--- src/rtl/median.sv ---
// median: streaming 3x3 median filter over a raster pixel stream,
//   two shift-register line buffers feeding a 3x3 window and a 19-exchange sorting network.
module median #(
   parameter int IMG_WIDTH = 3,
   parameter int PIX_W     = 8
) (
   input  logic             clk,
   input  logic             rst,
   input  logic [PIX_W-1:0] pixel_in,
   output logic [PIX_W-1:0] pixel_out
);
   localparam logic [3:0] A [19] = '{4'd1, 4'd4, 4'd7, 4'd0, 4'd3, 4'd6, 4'd1, 4'd4, 4'd7, 4'd0,
                                     4'd5, 4'd4, 4'd3, 4'd1, 4'd2, 4'd4, 4'd4, 4'd6, 4'd4};
   localparam logic [3:0] B [19] = '{4'd2, 4'd5, 4'd8, 4'd1, 4'd4, 4'd7, 4'd2, 4'd5, 4'd8, 4'd3,
                                     4'd8, 4'd7, 4'd6, 4'd4, 4'd5, 4'd7, 4'd2, 4'd4, 4'd2};
   logic [PIX_W-1:0] lb1 [IMG_WIDTH];
   logic [PIX_W-1:0] lb2 [IMG_WIDTH];
   logic [PIX_W-1:0] win [9];
   logic [PIX_W-1:0] v   [9];
   logic [PIX_W-1:0] med;
   // win[3r+c] is row r (0 = newest), column c (0 = newest)
   always_ff @(posedge clk or negedge rst)
      if (!rst) begin
         for (int i = 0; i < IMG_WIDTH; i++) begin
            lb1[i] <= '0;
            lb2[i] <= '0;
         end
         for (int i = 0; i < 9; i++) win[i] <= '0;
         pixel_out <= '0;
      end else begin
         lb1[0] <= pixel_in;
         lb2[0] <= lb1[IMG_WIDTH-1];
         for (int i = 1; i < IMG_WIDTH; i++) begin
            lb1[i] <= lb1[i-1];
            lb2[i] <= lb2[i-1];
         end
         win[0] <= pixel_in;
         win[3] <= lb1[IMG_WIDTH-1];
         win[6] <= lb2[IMG_WIDTH-1];
         for (int r = 0; r < 3; r++) begin
            win[3*r+1] <= win[3*r];
            win[3*r+2] <= win[3*r+1];
         end
         pixel_out <= med;
      end
   // each exchange leaves the smaller value at A[i]; v[4] ends up as the median
   always_comb begin : sort_net
      logic [PIX_W-1:0] lo, hi;
      lo = '0;
      hi = '0;
      v  = win;
      for (int i = 0; i < 19; i++) begin
         lo = (v[A[i]] < v[B[i]]) ? v[A[i]] : v[B[i]];
         hi = (v[A[i]] < v[B[i]]) ? v[B[i]] : v[A[i]];
         v[A[i]] = lo;
         v[B[i]] = hi;
      end
      med = v[4];
   end
endmodule

--- config.mk ---
export PLATFORM = ihp-sg13g2
export DESIGN_NAME = median
export DESIGN_NICKNAME = d
export VERILOG_FILES = /design/src/rtl/median.sv
export SDC_FILE = /design/constraint.sdc
export NUM_CORES = 1
export LEC_CHECK = 0
export BUFFER_PORTS_ARGS = -buffer_cell sg13g2_buf_2
export CAP_MARGIN = 20
export CORE_MARGIN = 22
export CORE_UTILIZATION = 55
export CTS_CLUSTER_SIZE = 7
export DETAILED_ROUTE_END_ITERATION = 10
export PLACE_DENSITY = 0.73
export SLEW_MARGIN = 20
export SYNTH_ARGS = -nofsm -noshare
export SYNTH_HDL_FRONTEND = slang
export SYNTH_SLANG_ARGS = --single-unit
--- constraint.sdc ---
create_clock -name clk -period 16.1 [get_ports clk]
set_clock_uncertainty 0.2 [all_clocks]
set_input_delay 1.61 -clock clk [delete_from_list [all_inputs] [get_ports clk]]
set_output_delay 1.61 -clock clk [all_outputs]
set_load 0.03 [all_outputs]
--- ihp-sg13g2_excerpts/config.mk ---
# Some lines of ihp-sg13g2/config.mk
# A value set with ?= is a default, which the design's own settings replace.
export DONT_USE_CELLS += \
sg13g2_lgcp_1 \
sg13g2_sighold \
sg13g2_slgcp_1 \
sg13g2_dfrbp_2
export IO_PLACER_V ?= Metal2
export IO_PLACER_H ?= Metal3
export MIN_ROUTING_LAYER    ?= Metal2
export MAX_ROUTING_LAYER    ?= Metal5
--- ihp-sg13g2_excerpts/tech.lef ---
# Some lines of ihp-sg13g2/lef/sg13g2_tech.lef
LAYER Metal2
  TYPE ROUTING ;
  DIRECTION VERTICAL ;
  PITCH 0.48 ;
  WIDTH 0.20 ;
END Metal2
LAYER Metal3
  TYPE ROUTING ;
  DIRECTION HORIZONTAL ;
  PITCH 0.42 ;
  WIDTH 0.20 ;
END Metal3
LAYER Metal4
  TYPE ROUTING ;
  DIRECTION VERTICAL ;
  PITCH 0.48 ;
  WIDTH 0.20 ;
END Metal4
LAYER Metal5
  TYPE ROUTING ;
  DIRECTION HORIZONTAL ;
  PITCH 0.42 ;
  WIDTH 0.20 ;
END Metal5
# Some lines of ihp-sg13g2/lef/sg13g2_stdcell.lef
SITE CoreSite
  CLASS CORE ;
  SIZE 0.48 BY 3.78 ;
END CoreSite
--- ihp-sg13g2_excerpts/setRC.tcl ---
# Some lines of ihp-sg13g2/setRC.tcl
# Resistance in kohm and capacitance in pF, per um of wire. Final timing uses extracted values instead.
set_layer_rc -layer Metal2 -resistance 2.53519E-03 -capacitance 1.69121E-04
set_layer_rc -layer Metal3 -resistance 1.54329E-03 -capacitance 1.82832E-04
set_layer_rc -layer Metal4 -resistance 6.31424E-04 -capacitance 1.66454E-04
set_layer_rc -layer Metal5 -resistance 6.84051E-04 -capacitance 8.57431E-05
set_wire_rc -signal -resistance 2.07259E-03 -capacitance 1.73072E-04
set_wire_rc -clock -resistance 2.48603E-03 -capacitance 1.44812E-04
--- ihp-sg13g2_excerpts/cells.lib ---
/* Excerpt of the cell library that the flow read, with its values unchanged. Cells: for some kinds
   of gate, the type with the most instances after synthesis (run 1). It also covers part of the
   worst setup path after layout (run 1). Delay tables are given for some arcs of that path, cut to
   the rows and columns near its slews and loads. Of an arc's conditions, only those that set its
   delay on the path are kept. Other cells, attributes and tables are omitted. */
/* ihp-sg13g2/lib/sg13g2_stdcell_typ_1p20V_25C.lib */
library (sg13g2_stdcell_typ_1p20V_25C) {
  delay_model : table_lookup;
  capacitive_load_unit (1,pf);
  leakage_power_unit : "1pW";
  time_unit : "1ns";
  voltage_unit : "1V";
  nom_temperature : 25;
  nom_voltage : 1.2;
  operating_conditions (sg13g2_stdcell_typ_1p20V_25C) {
    process : 1;
    temperature : 25;
    voltage : 1.2;
  }
  lu_table_template (TIMING_DELAY_7x7ds1) {
    variable_1 : input_net_transition;
    variable_2 : total_output_net_capacitance;
  }
  cell (sg13g2_a21oi_1) {
    area : 9.072;
    cell_leakage_power : 114.477;
    pin (Y) {
      direction : "output";
      function : "!((A1*A2)+B1)";
      max_capacitance : 0.3;
    }
    pin (A1) {
      direction : "input";
      capacitance : 0.00301392;
    }
    pin (A2) {
      direction : "input";
      capacitance : 0.00304949;
    }
    pin (B1) {
      direction : "input";
      capacitance : 0.00287829;
    }
  }
  cell (sg13g2_a221oi_1) {
    area : 14.5152;
    pin (Y) {
      direction : "output";
      function : "!((A1*A2)+(B1*B2)+C1)";
      max_capacitance : 0.3;
      timing () {
        related_pin : "A1";
        timing_sense : negative_unate;
        timing_type : combinational;
        when : "(A2 * !B1 * !B2 * !C1)";
        cell_fall (TIMING_DELAY_7x7ds1) {
          index_1 ("0.0186, 0.0966, 0.174, 0.3294");
          index_2 ("0.001, 0.0234, 0.039");
          values ( \
            "0.0513112, 0.151401, 0.216943", \
            "0.0874307, 0.193523, 0.25923", \
            "0.111719, 0.232021, 0.300224", \
            "0.147314, 0.294523, 0.372509" \
          );
        }
      }
    }
    pin (A1) {
      direction : "input";
      capacitance : 0.00296655;
    }
    pin (A2) {
      direction : "input";
      capacitance : 0.00300247;
    }
    pin (B1) {
      direction : "input";
      capacitance : 0.00292453;
    }
    pin (B2) {
      direction : "input";
      capacitance : 0.00302059;
    }
    pin (C1) {
      direction : "input";
      capacitance : 0.0028559;
    }
  }
  cell (sg13g2_buf_1) {
    area : 7.2576;
    pin (X) {
      direction : "output";
      function : "A";
      max_capacitance : 0.3;
      timing () {
        related_pin : "A";
        timing_sense : positive_unate;
        timing_type : combinational;
        cell_rise (TIMING_DELAY_7x7ds1) {
          index_1 ("0.0186, 0.0966, 0.174, 0.3294, 0.6408, 1.263");
          index_2 ("0.0234, 0.039");
          values ( \
            "0.115315, 0.158891", \
            "0.149228, 0.192875", \
            "0.170779, 0.214343", \
            "0.202704, 0.246186", \
            "0.249008, 0.292117", \
            "0.315172, 0.358203" \
          );
        }
      }
    }
    pin (A) {
      direction : "input";
      capacitance : 0.00226339;
    }
  }
  cell (sg13g2_dfrbpq_1) {
    area : 48.9888;
    pin (Q) {
      direction : "output";
      function : "IQ";
      max_capacitance : 0.3;
      timing () {
        related_pin : "CLK";
        timing_sense : non_unate;
        timing_type : rising_edge;
        cell_rise (TIMING_DELAY_7x7ds1) {
          index_1 ("0.0186, 0.0966, 0.174");
          index_2 ("0.001, 0.0234");
          values ( \
            "0.156312, 0.221556", \
            "0.193883, 0.259702", \
            "0.219552, 0.28525" \
          );
        }
      }
    }
    pin (CLK) {
      direction : "input";
      capacitance : 0.00276968;
    }
    pin (D) {
      direction : "input";
      capacitance : 0.00141962;
    }
    pin (RESET_B) {
      direction : "input";
      capacitance : 0.00508666;
    }
    ff (IQ,IQN) {
      clear : "RESET_B'";
      clocked_on : "CLK";
      next_state : "D";
    }
  }
  cell (sg13g2_nand2_1) {
    area : 7.2576;
    cell_leakage_power : 81.2456;
    pin (Y) {
      direction : "output";
      function : "!(A*B)";
      max_capacitance : 0.3;
      timing () {
        related_pin : "B";
        timing_sense : negative_unate;
        timing_type : combinational;
        cell_fall (TIMING_DELAY_7x7ds1) {
          index_1 ("0.0966, 0.174, 0.3294");
          index_2 ("0.001, 0.0234");
          values ( \
            "0.0596944, 0.16506", \
            "0.0739712, 0.196359", \
            "0.0923331, 0.247586" \
          );
        }
      }
    }
    pin (A) {
      direction : "input";
      capacitance : 0.00288593;
    }
    pin (B) {
      direction : "input";
      capacitance : 0.00297812;
    }
  }
  cell (sg13g2_nor2_1) {
    area : 7.2576;
    cell_leakage_power : 82.9235;
    pin (Y) {
      direction : "output";
      function : "!(A+B)";
      max_capacitance : 0.3;
    }
    pin (A) {
      direction : "input";
      capacitance : 0.00304068;
    }
    pin (B) {
      direction : "input";
      capacitance : 0.00291906;
    }
  }
  cell (sg13g2_o21ai_1) {
    area : 9.072;
    pin (Y) {
      direction : "output";
      function : "!((A1+A2)*B1)";
      max_capacitance : 0.3;
      timing () {
        related_pin : "A1";
        timing_sense : negative_unate;
        timing_type : combinational;
        cell_rise (TIMING_DELAY_7x7ds1) {
          index_1 ("0.0966, 0.174, 0.3294");
          index_2 ("0.001, 0.0234");
          values ( \
            "0.0953483, 0.256032", \
            "0.113884, 0.283765", \
            "0.14018, 0.334521" \
          );
        }
      }
    }
    pin (A1) {
      direction : "input";
      capacitance : 0.00337155;
    }
    pin (A2) {
      direction : "input";
      capacitance : 0.0033406;
    }
    pin (B1) {
      direction : "input";
      capacitance : 0.00320963;
    }
  }
}
Cells and area after synthesis (run 1), for the excerpt's cell types
Instances and area: a21oi_1 (number 165, area of all instances 1496.9 um^2); nand2_1 (number 163, area of all instances 1183.0 um^2); nor2_1 (number 158, area of all instances 1146.7 um^2); o21ai_1 (number 145, area of all instances 1315.4 um^2); buf_1 (number 87, area of all instances 631.4 um^2); dfrbpq_1 (number 80, area of all instances 3919.1 um^2); a221oi_1 (number 73, area of all instances 1059.6 um^2); types not in the excerpt (34) (number 866, area of all instances 9737.4 um^2); all cells (number 1737, area of all instances 20489.5 um^2).

Slew, load and delay along the final worst setup path (run 1)
Loads are pin plus wire capacitance. Wire resistance can move a delay away from a plain table lookup.

Path kind: register to register. Clock arrival at the launching flip-flop: 0.2956 ns.

Arcs: dfrbpq_1 (arc CLK -> Q, transitions rise -> rise, input wire delay 0.0000 ns, slew at the input 0.0267 ns, fanout 2, load capacitance 0.0069 pF, arc delay 0.1773 ns); buf_1 (arc A -> X, transitions rise -> rise, input wire delay 0.0000 ns, slew at the input 0.0383 ns, fanout 8, load capacitance 0.0349 pF, arc delay 0.1558 ns); inv_2 (arc A -> Y, transitions rise -> fall, input wire delay 0.0005 ns, slew at the input 0.1476 ns, fanout 6, load capacitance 0.0313 pF, arc delay 0.1054 ns); a221oi_1 (arc B2 -> Y, transitions fall -> rise, input wire delay 0.0003 ns, slew at the input 0.0826 ns, fanout 1, load capacitance 0.0042 pF, arc delay 0.1594 ns); a221oi_1 (arc A1 -> Y, transitions rise -> fall, input wire delay 0.0000 ns, slew at the input 0.1221 ns, fanout 2, load capacitance 0.0149 pF, arc delay 0.1642 ns); o21ai_1 (arc A1 -> Y, transitions fall -> rise, input wire delay 0.0003 ns, slew at the input 0.1375 ns, fanout 3, load capacitance 0.0140 pF, arc delay 0.2015 ns); buf_1 (arc A -> X, transitions rise -> rise, input wire delay 0.0001 ns, slew at the input 0.1734 ns, fanout 8, load capacitance 0.0364 pF, arc delay 0.2065 ns); buf_1 (arc A -> X, transitions rise -> rise, input wire delay 0.0006 ns, slew at the input 0.1541 ns, fanout 8, load capacitance 0.0380 pF, arc delay 0.2058 ns); buf_1 (arc A -> X, transitions rise -> rise, input wire delay 0.0006 ns, slew at the input 0.1605 ns, fanout 6, load capacitance 0.0259 pF, arc delay 0.1740 ns); nand2_1 (arc B -> Y, transitions rise -> fall, input wire delay 0.0001 ns, slew at the input 0.1124 ns, fanout 2, load capacitance 0.0075 pF, arc delay 0.0943 ns); a21oi_1 (arc A1 -> Y, transitions fall -> rise, input wire delay 0.0000 ns, slew at the input 0.0748 ns, fanout 1, load capacitance 0.0039 pF, arc delay 0.0832 ns); a21o_1 (arc B1 -> X, transitions rise -> rise, input wire delay 0.0000 ns, slew at the input 0.0705 ns, fanout 2, load capacitance 0.0092 pF, arc delay 0.1000 ns); (+22 left out); buf_1 (arc A -> X, transitions rise -> rise, input wire delay 0.0005 ns, slew at the input 0.1461 ns, fanout 6, load capacitance 0.0326 pF, arc delay 0.1885 ns); mux2_1 (arc S -> X, transitions rise -> fall, input wire delay 0.0003 ns, slew at the input 0.1388 ns, fanout 2, load capacitance 0.0101 pF, arc delay 0.2104 ns); nand2b_2 (arc B -> Y, transitions fall -> rise, input wire delay 0.0001 ns, slew at the input 0.0541 ns, fanout 1, load capacitance 0.0050 pF, arc delay 0.0354 ns); a221oi_1 (arc C1 -> Y, transitions rise -> fall, input wire delay 0.0000 ns, slew at the input 0.0319 ns, fanout 1, load capacitance 0.0038 pF, arc delay 0.0364 ns); a221oi_1 (arc B2 -> Y, transitions fall -> rise, input wire delay 0.0000 ns, slew at the input 0.0791 ns, fanout 7, load capacitance 0.0389 pF, arc delay 0.4670 ns); buf_1 (arc A -> X, transitions rise -> rise, input wire delay 0.0010 ns, slew at the input 0.5334 ns, fanout 8, load capacitance 0.0344 pF, arc delay 0.2635 ns); mux2_1 (arc S -> X, transitions rise -> fall, input wire delay 0.0002 ns, slew at the input 0.1484 ns, fanout 2, load capacitance 0.0082 pF, arc delay 0.2074 ns); a22oi_1 (arc B2 -> Y, transitions fall -> rise, input wire delay 0.0001 ns, slew at the input 0.0513 ns, fanout 1, load capacitance 0.0045 pF, arc delay 0.0818 ns); o21ai_1 (arc B1 -> Y, transitions rise -> fall, input wire delay 0.0000 ns, slew at the input 0.0797 ns, fanout 1, load capacitance 0.0037 pF, arc delay 0.0601 ns); a221oi_1 (arc A2 -> Y, transitions fall -> rise, input wire delay 0.0000 ns, slew at the input 0.0456 ns, fanout 7, load capacitance 0.0314 pF, arc delay 0.3990 ns); mux2_1 (arc S -> X, transitions rise -> fall, input wire delay 0.0007 ns, slew at the input 0.4414 ns, fanout 2, load capacitance 0.0080 pF, arc delay 0.2603 ns); a221oi_1 (arc A2 -> Y, transitions fall -> rise, input wire delay 0.0000 ns, slew at the input 0.0494 ns, fanout 1, load capacitance 0.0054 pF, arc delay 0.1694 ns).

Data arrival time: 8.8830 ns. Data required time: 16.0484 ns. Setup slack: 7.1654 ns.

==> results of run 1 <==
## layer usage
metal	up-vias	part of all wire (%)
Metal5	-	0.13
Metal4	14	8.8
Metal1	5873	-
Metal2	5629	48
Metal3	652	43
## power breakdown
group | internal, mW | switching [mW]
Combinational | 0.439 | 0.615
Sequential | 0.300 | 0.00984
Clock | 0.149 | 0.0695
Total | 0.888 | 0.694
## cell families (layout without fill, tap and decap cells)
| family | Yosys count | count (layout) |
|---|---|---|
| simple gates | 692 | 692 |
| mux | 109 | 109 |
| xor+xnor | 3 | 3 |
| flops | 80 | 80 |
| buf+inv | 333 | 243 |
| compound gates | 520 | 520 |
## Yosys cell counts, drive strengths merged (6+ instances only)
master	n
a21o	70
a21oi	171
a221oi	73
a22oi	61
and2	51
and3	14
buf	223
dfrbpq	80
inv	110
mux2	109
nand2	165
nand2b	65
nand3	52
nand3b	11
nand4	15
nor2	162
nor2b	32
nor3	55
nor4	16
o21ai	145
or2	31
or3	13
or4	6
## flip-flops by register name (all words and copies together) (netlist names)
name       cells
win           72
pixel_out      8
## worst min path at each step
stage | to | start | cells after the start | slack (ps)
after floorplan | win[11] | win[19] | 0 | -9
after global placement | win[2] | win[10] | 0 | -6
after detailed placement | win[2] | win[10] | 0 | -6
after CTS | win[9] | win[17] | 0 | 20
after global routing | win[9] | win[17] | 0 | 30
final | win[9] | win[17] | 0 | 20
## cell type report
type | count | area (um^2)
inverter | 110 | 604
fill | 2191 | 16700
timing repair buffer | 116 | 882
sequential | 80 | 3920
clock buffer | 17 | 749
multi-input combinational | 1324 | 13600
## worst max-delay path: cells and delay by family (launching register included)
kind,cells,cell delay [ps]
buffers and inverters,12,2250
DFF,1,180
and+or+nand+nor,8,1620
AOI/OAI and AO/OA,21,3570
muxes,4,930
## placed cells by master (no fill, tap or decap), types with 11 or more instances in the layout
master,instances
a21oi_1,165
o21ai_1,145
nor2b_1,30
buf_2,17
nand4_1,15
or2_1,31
a21o_1,68
a22oi_1,61
mux2_1,106
nand3_1,52
inv_1,107
buf_16,16
nand2b_1,63
buf_1,98
dfrbpq_1,80
nor3_1,53
and2_1,50
a221oi_1,73
nand2_1,163
nor4_1,13
and3_1,13
or3_1,13
nand3b_1,11
nor2_1,158
## what timing repair did
item,in CTS,in global routing
gates resized for setup,0,0
hold buffers,1,0
setup endpoints to repair,0,0
hold endpoints to repair,1,0
==> flow_summary.json, run 1 <==
{
  "grt_max_degree": 17,
  "rsz0062_at_grt": "false",
  "drc": 0,
  "num_antenna_cells": 0,
  "path_clk_slew_ps": 30,
  "wl_per_cell_um": 27.6,
  "cp_common_cell": "buf_1",
  "irDropWorstVdd_v": 0.00306,
  "yosysTopAreaCell": "dfrbpq_1",
  "cts_made_buffers": 17,
  "hold_path_class": "flop to flop",
  "fin_total_pwr_mw": 1.58,
  "via_per_inst": 7.39,
  "max_stage_delay_ps": 490,
  "grt_use_metal2_pct": 27.8,
  "hpwl_mm": 36.9,
  "wl_mm": 45.4,
  "post-place-ws_ps": 7390,
  "tightest_slew_ps": 646,
  "drive_gt1_share_pct": 3.95,
  "cts_sinks": 80,
  "yosysUniqueCellTypes": 41,
  "clock_latency_ps": 310,
  "die_w_um": 237,
  "nWellTaps": 0,
  "synth.ff_latch_count": 80,
  "p_leak_nw": 1120,
  "status": "finished, violations left",
  "synth_top_area_share_pct": 19.1,
  "cp-end-kind": "flop",
  "critPathCapture": "pixel_out[0]",
  "die_area_mm2": 0.0562,
  "dpl_cell_area_mm2": 0.0190,
  "gp_congestion": 0.565,
  "synth.net_count": 1747,
  "layout_min_cycle_time_ps": 8930,
  "cp-start-kind": "flop",
  "synth_xor_area_share_pct": 0.213,
  "start_util_pct": 56.3,
  "grt.total_usage_pct": 10.8,
  "syn_inst": 1737,
  "nNetsFinal": 1659,
  "yosys.area_share.simple_pct": 29.4,
  "yosysSeqAreaShare_pct": 19.1,
  "fin_util_pct": 54.2,
  "grt_pass1_wl_mm": 71.6,
  "antenna_found_initial": 0,
  "muxShareOfSynthArea_pct": 9.68,
  "ios": 18,
  "drt-metal2-wl_mm": 21.8,
  "synth_compound_area_share_pct": 26.9,
  "avgSynthCellArea_um2": 11.8,
  "die_h_um": 237,
  "dr_wl_metal3_mm": 19.6,
  "cpMaxStageDelayCell": "nand4_1",
  "vias": 12200,
  "cp.arrival_ps": 8880,
  "startpoint": "win[1]",
  "powerDensity_mw_per_mm2": 80.3,
  "core_area_mm2": 0.0364,
  "clock_path_buffers": 2,
  "hold_viol": 0,
  "design_area_mm2": 0.0197,
  "r2r-end": "pixel_out[0]",
  "reg2reg_from": "win[1]",
  "fmaxAchievable_mhz": 112,
  "violations": "fanout limit",
  "gr-usage-metal3_pct": 16.3,
  "antenna_left": 0,
  "drv_fanout": 1,
  "synth_comb_area_leader": "simple AND/OR/NAND/NOR gates",
  "finalSetupViolCount": 0,
  "relSlewSlack_pct": 74.2,
  "critPathRequiredTime_ps": 16050,
  "ys.flop_type": "dfrbpq_1",
  "area_delta_synth_final_pct": -3.77,
  "timing.final.crit_share_pct": 55.5,
  "first_pass_iters": 5,
  "synthTopCellsByArea": "dfrbpq_1 (19%), mux2_1 (9.4%), a21oi_1 (7.3%)",
  "synth_area_mm2": 0.0205,
  "root_buffer": "buf_8",
  "ys_warn_count": 1,
  "first_global_vias": 11100,
  "r2r_cells": 45,
  "layout.cells.non_filler": 1647,
  "metal4_usage_pct": 0.387,
  "port_buffers": 17,
  "setup_tns_ps": 0,
  "overflow": 0,
  "rows": 50,
  "cts_max_level": 4,
  "setup_ws_ps": 7170,
  "drv_cap": 0,
  "whs_ps": 18.7,
  "cts_tree": "built",
  "crit_path_max_fanout": 8,
  "wl_metal4_mm": 4.01,
  "critPathKind": "flop to flop",
  "post-place-cells": 1629,
  "postCtsSetupRepairBufs": 0,
  "drt_iter0_drc": 931,
  "busiest_layer": "Metal2",
  "ff2ff_setup_slack_ps": 7170,
  "drv_slew": 0
}
No activity file was read; power rests on OpenSTA's default activity.
==> run 2: changes to the inputs <==
--- a/config.mk
+++ b/config.mk
@@ -11,7 +11,7 @@
 export CORE_UTILIZATION = 55
 export CTS_CLUSTER_SIZE = 7
 export DETAILED_ROUTE_END_ITERATION = 10
-export PLACE_DENSITY = 0.73
+export PLACE_DENSITY = 0.76
 export SLEW_MARGIN = 20
 export SYNTH_ARGS = -nofsm -noshare
 export SYNTH_HDL_FRONTEND = slang
==> constraint.sdc (replaced) <==
create_clock -name clk -period 7.35 [get_ports clk]
set_clock_uncertainty 0.2 [all_clocks]
set_input_delay 0.735 -clock clk [delete_from_list [all_inputs] [get_ports clk]]
set_output_delay 0.735 -clock clk [all_outputs]
set_load 0.03 [all_outputs]
==> flow_summary.json, run 2 (synthesized netlist as in run 1, its figures left out) <==
{
  "root_buffer": "buf_8",
  "drt-metal2-wl_mm": 21.6,
  "rows": 50,
  "p_leak_nw": 1100,
  "antenna_found_initial": 0,
  "whs_ps": 12.1,
  "design_area_mm2": 0.0203,
  "wl_metal4_mm": 4.59,
  "drt_iter0_drc": 1050,
  "die_w_um": 237,
  "cts_max_level": 4,
  "top_register": "win",
  "core_area_mm2": 0.0364,
  "largest_register_ffs": 72,
  "cp.arrival_ps": 6980,
  "die_h_um": 237,
  "fmaxAchievable_mhz": 143,
  "crit_path_max_fanout": 8,
  "area_delta_synth_final_pct": -0.770,
  "worstHoldEndpoint": "win[2]",
  "cts_made_buffers": 17,
  "status": "finished, violations left",
  "layout_commonest_cell": "nand2_1",
  "grt_pass1_wl_mm": 72.0,
  "hold_viol": 0,
  "wl_per_cell_um": 26.9,
  "finalSetupViolCount": 0,
  "wl_mm": 46.2,
  "grt.total_usage_pct": 10.8,
  "n_fill_cell": 2103,
  "hold_depth": 0,
  "timing.final.crit_share_pct": 95.3,
  "cpMaxStageDelayCell": "a221oi_1",
  "critPathRequiredTime_ps": 7320,
  "layout_min_cycle_time_ps": 7000,
  "num_antenna_cells": 0,
  "ios": 18,
  "nWellTaps": 0,
  "irDropWorstVdd_v": 0.00931,
  "die_area_mm2": 0.0562,
  "path_clk_slew_ps": 30,
  "cts_sinks": 80,
  "layout.cells.non_filler": 1717,
  "drc": 0,
  "max_stage_delay_ps": 290,
  "critPathKind": "flop to flop",
  "cp-start-kind": "flop",
  "drv_fanout": 1,
  "start_util_pct": 56.3,
  "via_per_inst": 7.38,
  "powerDensity_mw_per_mm2": 177,
  "grt_max_degree": 17,
  "final_cell_mix": "nand2_1 (160), a21oi_1 (159), nor2_1 (157)",
  "ff2ff_setup_slack_ps": 350,
  "antenna_left": 0,
  "nNetsFinal": 1729,
  "dr_wl_metal3_mm": 19.9,
  "r2r_cells": 47,
  "cts.hold.buffers_added": 0,
  "cts_tree": "built",
  "port_buffers": 17,
  "hold_path_class": "flop to flop",
  "cp_common_cell": "a221oi_1",
  "reg_top3": "win x72, pixel_out x8",
  "post-place-ws_ps": 54.6,
  "r2r-end": "pixel_out[6]",
  "cp-end-kind": "flop",
  "overflow": 0,
  "drv_slew": 0,
  "drive_gt1_share_pct": 6.12,
  "setup_ws_ps": 347,
  "clock_path_buffers": 2,
  "reg2reg_from": "win[11]",
  "relSlewSlack_pct": 81.1,
  "gp_congestion": 0.594,
  "first_global_vias": 11400,
  "violations": "fanout limit",
  "vias": 12700,
  "clock_latency_ps": 300,
  "tightest_slew_ps": 474,
  "first_pass_iters": 7,
  "dpl_cell_area_mm2": 0.0191,
  "hpwl_mm": 36.8,
  "post-place-cells": 1650,
  "fin_total_pwr_mw": 3.61,
  "min_from": "win[10]",
  "drv_cap": 0
}
run 2: cell count changes in the layout (fill, tap and decap cells not counted), sizes merged:
cell         delta
dlygate4sd3     -1
buf            +71
run 2: power by group:
part | switching (mW) | total [mW] | internal (mW)
Clock | 0.151 | 0.478 | 0.326
Sequential | 0.0204 | 0.678 | 0.657
Combinational | 1.39 | 2.45 | 1.06
Total | 1.56 | 3.61 | 2.04
run 2: worst max-delay path by stage:
| stage | cells past startpoint | from | to |
|---|---|---|---|
| after global placement | 42 | win[10] | pixel_out[4] |
| final | 47 | win[11] | pixel_out[6] |
| after CTS | 42 | win[10] | pixel_out[6] |
| after detailed placement | 42 | win[10] | pixel_out[6] |
| after floorplan | 49 | win[32] | pixel_out[0] |
| after global routing | 48 | win[11] | pixel_out[4] |
run 2: per-stage QoR:
step / utilization, % / setup TNS (ps)
2_1_floorplan: - / 0
3_3_place_gp: 52.5 / 0
3_5_place_dp: 52.5 / 0
4_1_cts: 54.6 / 0
5_1_grt: 55.9 / -800
6_report: 55.9 / 0
run 2: repair_timing:
action | CTS | global route
setup buffers | 0 | 50
setup endpoints to repair | 0 | 7
gates resized for setup | 0 | 30
run 2: worst max-delay path, delay by kind of cell, from the launching register on:
family / cells / cell delay, ps
multiplexers: 2 / 350
AO/OA/AOI/OAI: 24 / 3380
XOR/XNOR: 1 / 80
AND/OR/NAND/NOR: 7 / 1000
flip-flops: 1 / 240
buffers and inverters: 13 / 1640
run 2: per-layer routing:
metal,track usage (%),vias up,part of all wire (%)
Metal4,0.719,20,9.9
Metal1,-,6018,-
Metal3,16.7,784,43
Metal5,0,-,0.39
Metal2,27.0,5845,47
run 2: layout make-up:
type                            instances  area, um^2  area share (%)
Clock buffer                           17         749            3.69
Inverter                              110         604            2.97
Multi-Input combinational cell       1324       13600            67.0
Sequential cell                        80        3920            19.3
Timing Repair Buffer                  186        1430            7.03
==> run 3: changes to the inputs <==
--- a/config.mk
+++ b/config.mk
@@ -11,7 +11,7 @@
 export CORE_UTILIZATION = 55
 export CTS_CLUSTER_SIZE = 7
 export DETAILED_ROUTE_END_ITERATION = 10
-export PLACE_DENSITY = 0.76
+export PLACE_DENSITY = 0.73
 export SLEW_MARGIN = 20
 export SYNTH_ARGS = -nofsm -noshare
 export SYNTH_HDL_FRONTEND = slang
==> constraint.sdc (replaced) <==
create_clock -name clk -period 8.9 [get_ports clk]
set_clock_uncertainty 0.2 [all_clocks]
set_input_delay 0.89 -clock clk [delete_from_list [all_inputs] [get_ports clk]]
set_output_delay 0.89 -clock clk [all_outputs]
set_load 0.03 [all_outputs]
==> flow_summary.json, run 3 (synthesized netlist as in run 1, its figures left out) <==
{
  "hold_path_class": "flop to flop",
  "critPathRequiredTime_ps": 8880,
  "clock_latency_ps": 320,
  "timing.final.crit_share_pct": 90.8,
  "first_global_vias": 11100,
  "power_frac_comb_pct": 66.8,
  "grt.total_usage_pct": 10.6,
  "layout_commonest_cell": "a21oi_1",
  "wl_mm": 45.2,
  "grt_max_degree": 17,
  "top_layer": "Metal5",
  "status": "finished, violations left",
  "top_register": "win",
  "reg2reg_from": "win[10]",
  "clock_power_share_pct": 13.7,
  "p_seq_share_pct": 19.6,
  "cp.arrival_ps": 8060,
  "setup_ws_ps": 821,
  "cp-start-kind": "flop",
  "drv_cap": 0,
  "powerDensity_mw_per_mm2": 145,
  "die_w_um": 237,
  "cts_resized": 0,
  "antenna_found_initial": 0,
  "hpwl_mm": 36.8,
  "tightest_slew_ps": 552,
  "path_clk_slew_ps": 30,
  "overflow": 0,
  "drc": 0,
  "fin_util_pct": 54.3,
  "max_stage_delay_ps": 380,
  "r2r_cells": 43,
  "cts_sinks": 80,
  "violations": "fanout limit",
  "internal_power_mw": 1.62,
  "num_antenna_cells": 0,
  "hold_viol": 0,
  "cts_max_level": 4,
  "critPathCapture": "pixel_out[0]",
  "first_pass_iters": 7,
  "rows": 50,
  "die_h_um": 237,
  "grt_pass1_wl_mm": 70.5,
  "irDropWorstVdd_v": 0.00740,
  "drt-metal2-wl_mm": 21.3,
  "nWellTaps": 0,
  "cp_common_cell": "a221oi_1",
  "reg_top3": "win x72, pixel_out x8",
  "cts_tree": "built",
  "nNetsFinal": 1662,
  "critPathKind": "flop to flop",
  "startpoint": "win[10]",
  "cp-end-kind": "flop",
  "ff2ff_setup_slack_ps": 820,
  "area_delta_synth_final_pct": -3.63,
  "relSlewSlack_pct": 78.0,
  "ios": 18,
  "antenna_left": 0,
  "drv_slew": 0,
  "core_area_mm2": 0.0364,
  "cpMaxStageDelayCell": "a221oi_1",
  "wl_metal4_mm": 4.46,
  "p_leak_nw": 1120,
  "clock_path_buffers": 2,
  "setup_tns_ps": 0,
  "start_util_pct": 56.3,
  "p_sw_share_pct": 43.5,
  "via_per_inst": 7.37,
  "root_buffer": "buf_8",
  "crit_path_max_fanout": 8,
  "post-place-ws_ps": 775,
  "fmaxAchievable_mhz": 124,
  "drive_gt1_share_pct": 4.18,
  "drt_iter0_drc": 1020,
  "layout_min_cycle_time_ps": 8080,
  "drv_fanout": 1,
  "vias": 12200,
  "gp_congestion": 0.533,
  "final_cell_mix": "a21oi_1 (165), nand2_1 (163), nor2_1 (158)",
  "r2r-end": "pixel_out[0]",
  "die_area_mm2": 0.0562,
  "cts_made_buffers": 17,
  "wl_per_cell_um": 27.4,
  "port_buffers": 17,
  "dr_wl_metal3_mm": 19.2,
  "p_sw_mw": 1.25,
  "largest_register_ffs": 72,
  "whs_ps": 23.4,
  "rsz0062_at_grt": "false",
  "finalSetupViolCount": 0,
  "n_fill_cell": 2197
}
==> run 3: changes by cell type in the layout (fill, tap and decap cells not counted), moves of 3 or more <==
cell	previous run	this run
buf_2	40	21
a21o_2	5	2
nand2_2	5	2
buf_1	145	97
a21oi_2	12	6
a21oi_1	159	165
a21o_1	65	68
nand2_1	160	163
==> run 3: final cells by class <==
| class | count | area [um^2] | share of cell area [%] |
|---|---|---|---|
| flip-flops and latches | 80 | 3920 | 19.8 |
| repair buffers | 119 | 911 | 4.61 |
| multi-input cells | 1324 | 13600 | 68.7 |
| clock buffers | 17 | 749 | 3.79 |
| inverters | 110 | 604 | 3.06 |
==> run 3: worst max-delay path, delay by kind of cell, from the launching register on <==
kind | cells | cell delay (ps)
buffers and inverters | 9 | 1620
and+or+nand+nor | 10 | 1530
AOI/OAI and AO/OA | 19 | 3260
DFF | 1 | 210
muxes | 5 | 1110
==> run 3: per-layer routing <==
layer	vias up	GRT usage (%)
Metal3	719	16.2
Metal1	5884	-
Metal5	-	0.0872
Metal4	19	0.632
Metal2	5539	26.8
==> run 3: power by group through the flow <==
stage	registers, mW	logic, mW	clock network [mW]
5_1_grt	0.563	2.10	0.416
3_5_place_dp	0.565	1.86	0
4_1_cts	0.561	1.87	0.398
3_3_place_gp	0.564	1.83	0
6_report	0.561	1.92	0.392
2_1_floorplan	0.568	1.79	0
==> run 3: per-stage QoR <==
stage | cell area (um^2) | total power [mW] | std cells
CTS | 19700 | 2.83 | 1646
global placement | 19000 | 2.39 | 1629
global route | 19700 | 3.08 | 1650
finish | 19700 | 2.87 | 1650
detailed placement | 19000 | 2.43 | 1629
floorplan | 20500 | 2.36 | 1737
==> run 3: what timing repair did <==
item | in CTS | in global routing
setup buffers | 0 | 3
hold endpoints to repair | 0 | 1
hold buffers | 0 | 1
setup endpoints to repair | 0 | 4
==> run 3: how the worst min path moves through the flow <==
stage                 start       to  slack [ps]  depth (start not counted)
floorplan           win[19]  win[11]          -9                          0
global placement    win[58]  win[50]          20                          0
detailed placement  win[58]  win[50]          20                          0
CTS                 win[58]  win[50]          20                          0
global route        win[44]  win[36]          20                          0
finish              win[58]  win[50]          20                          0
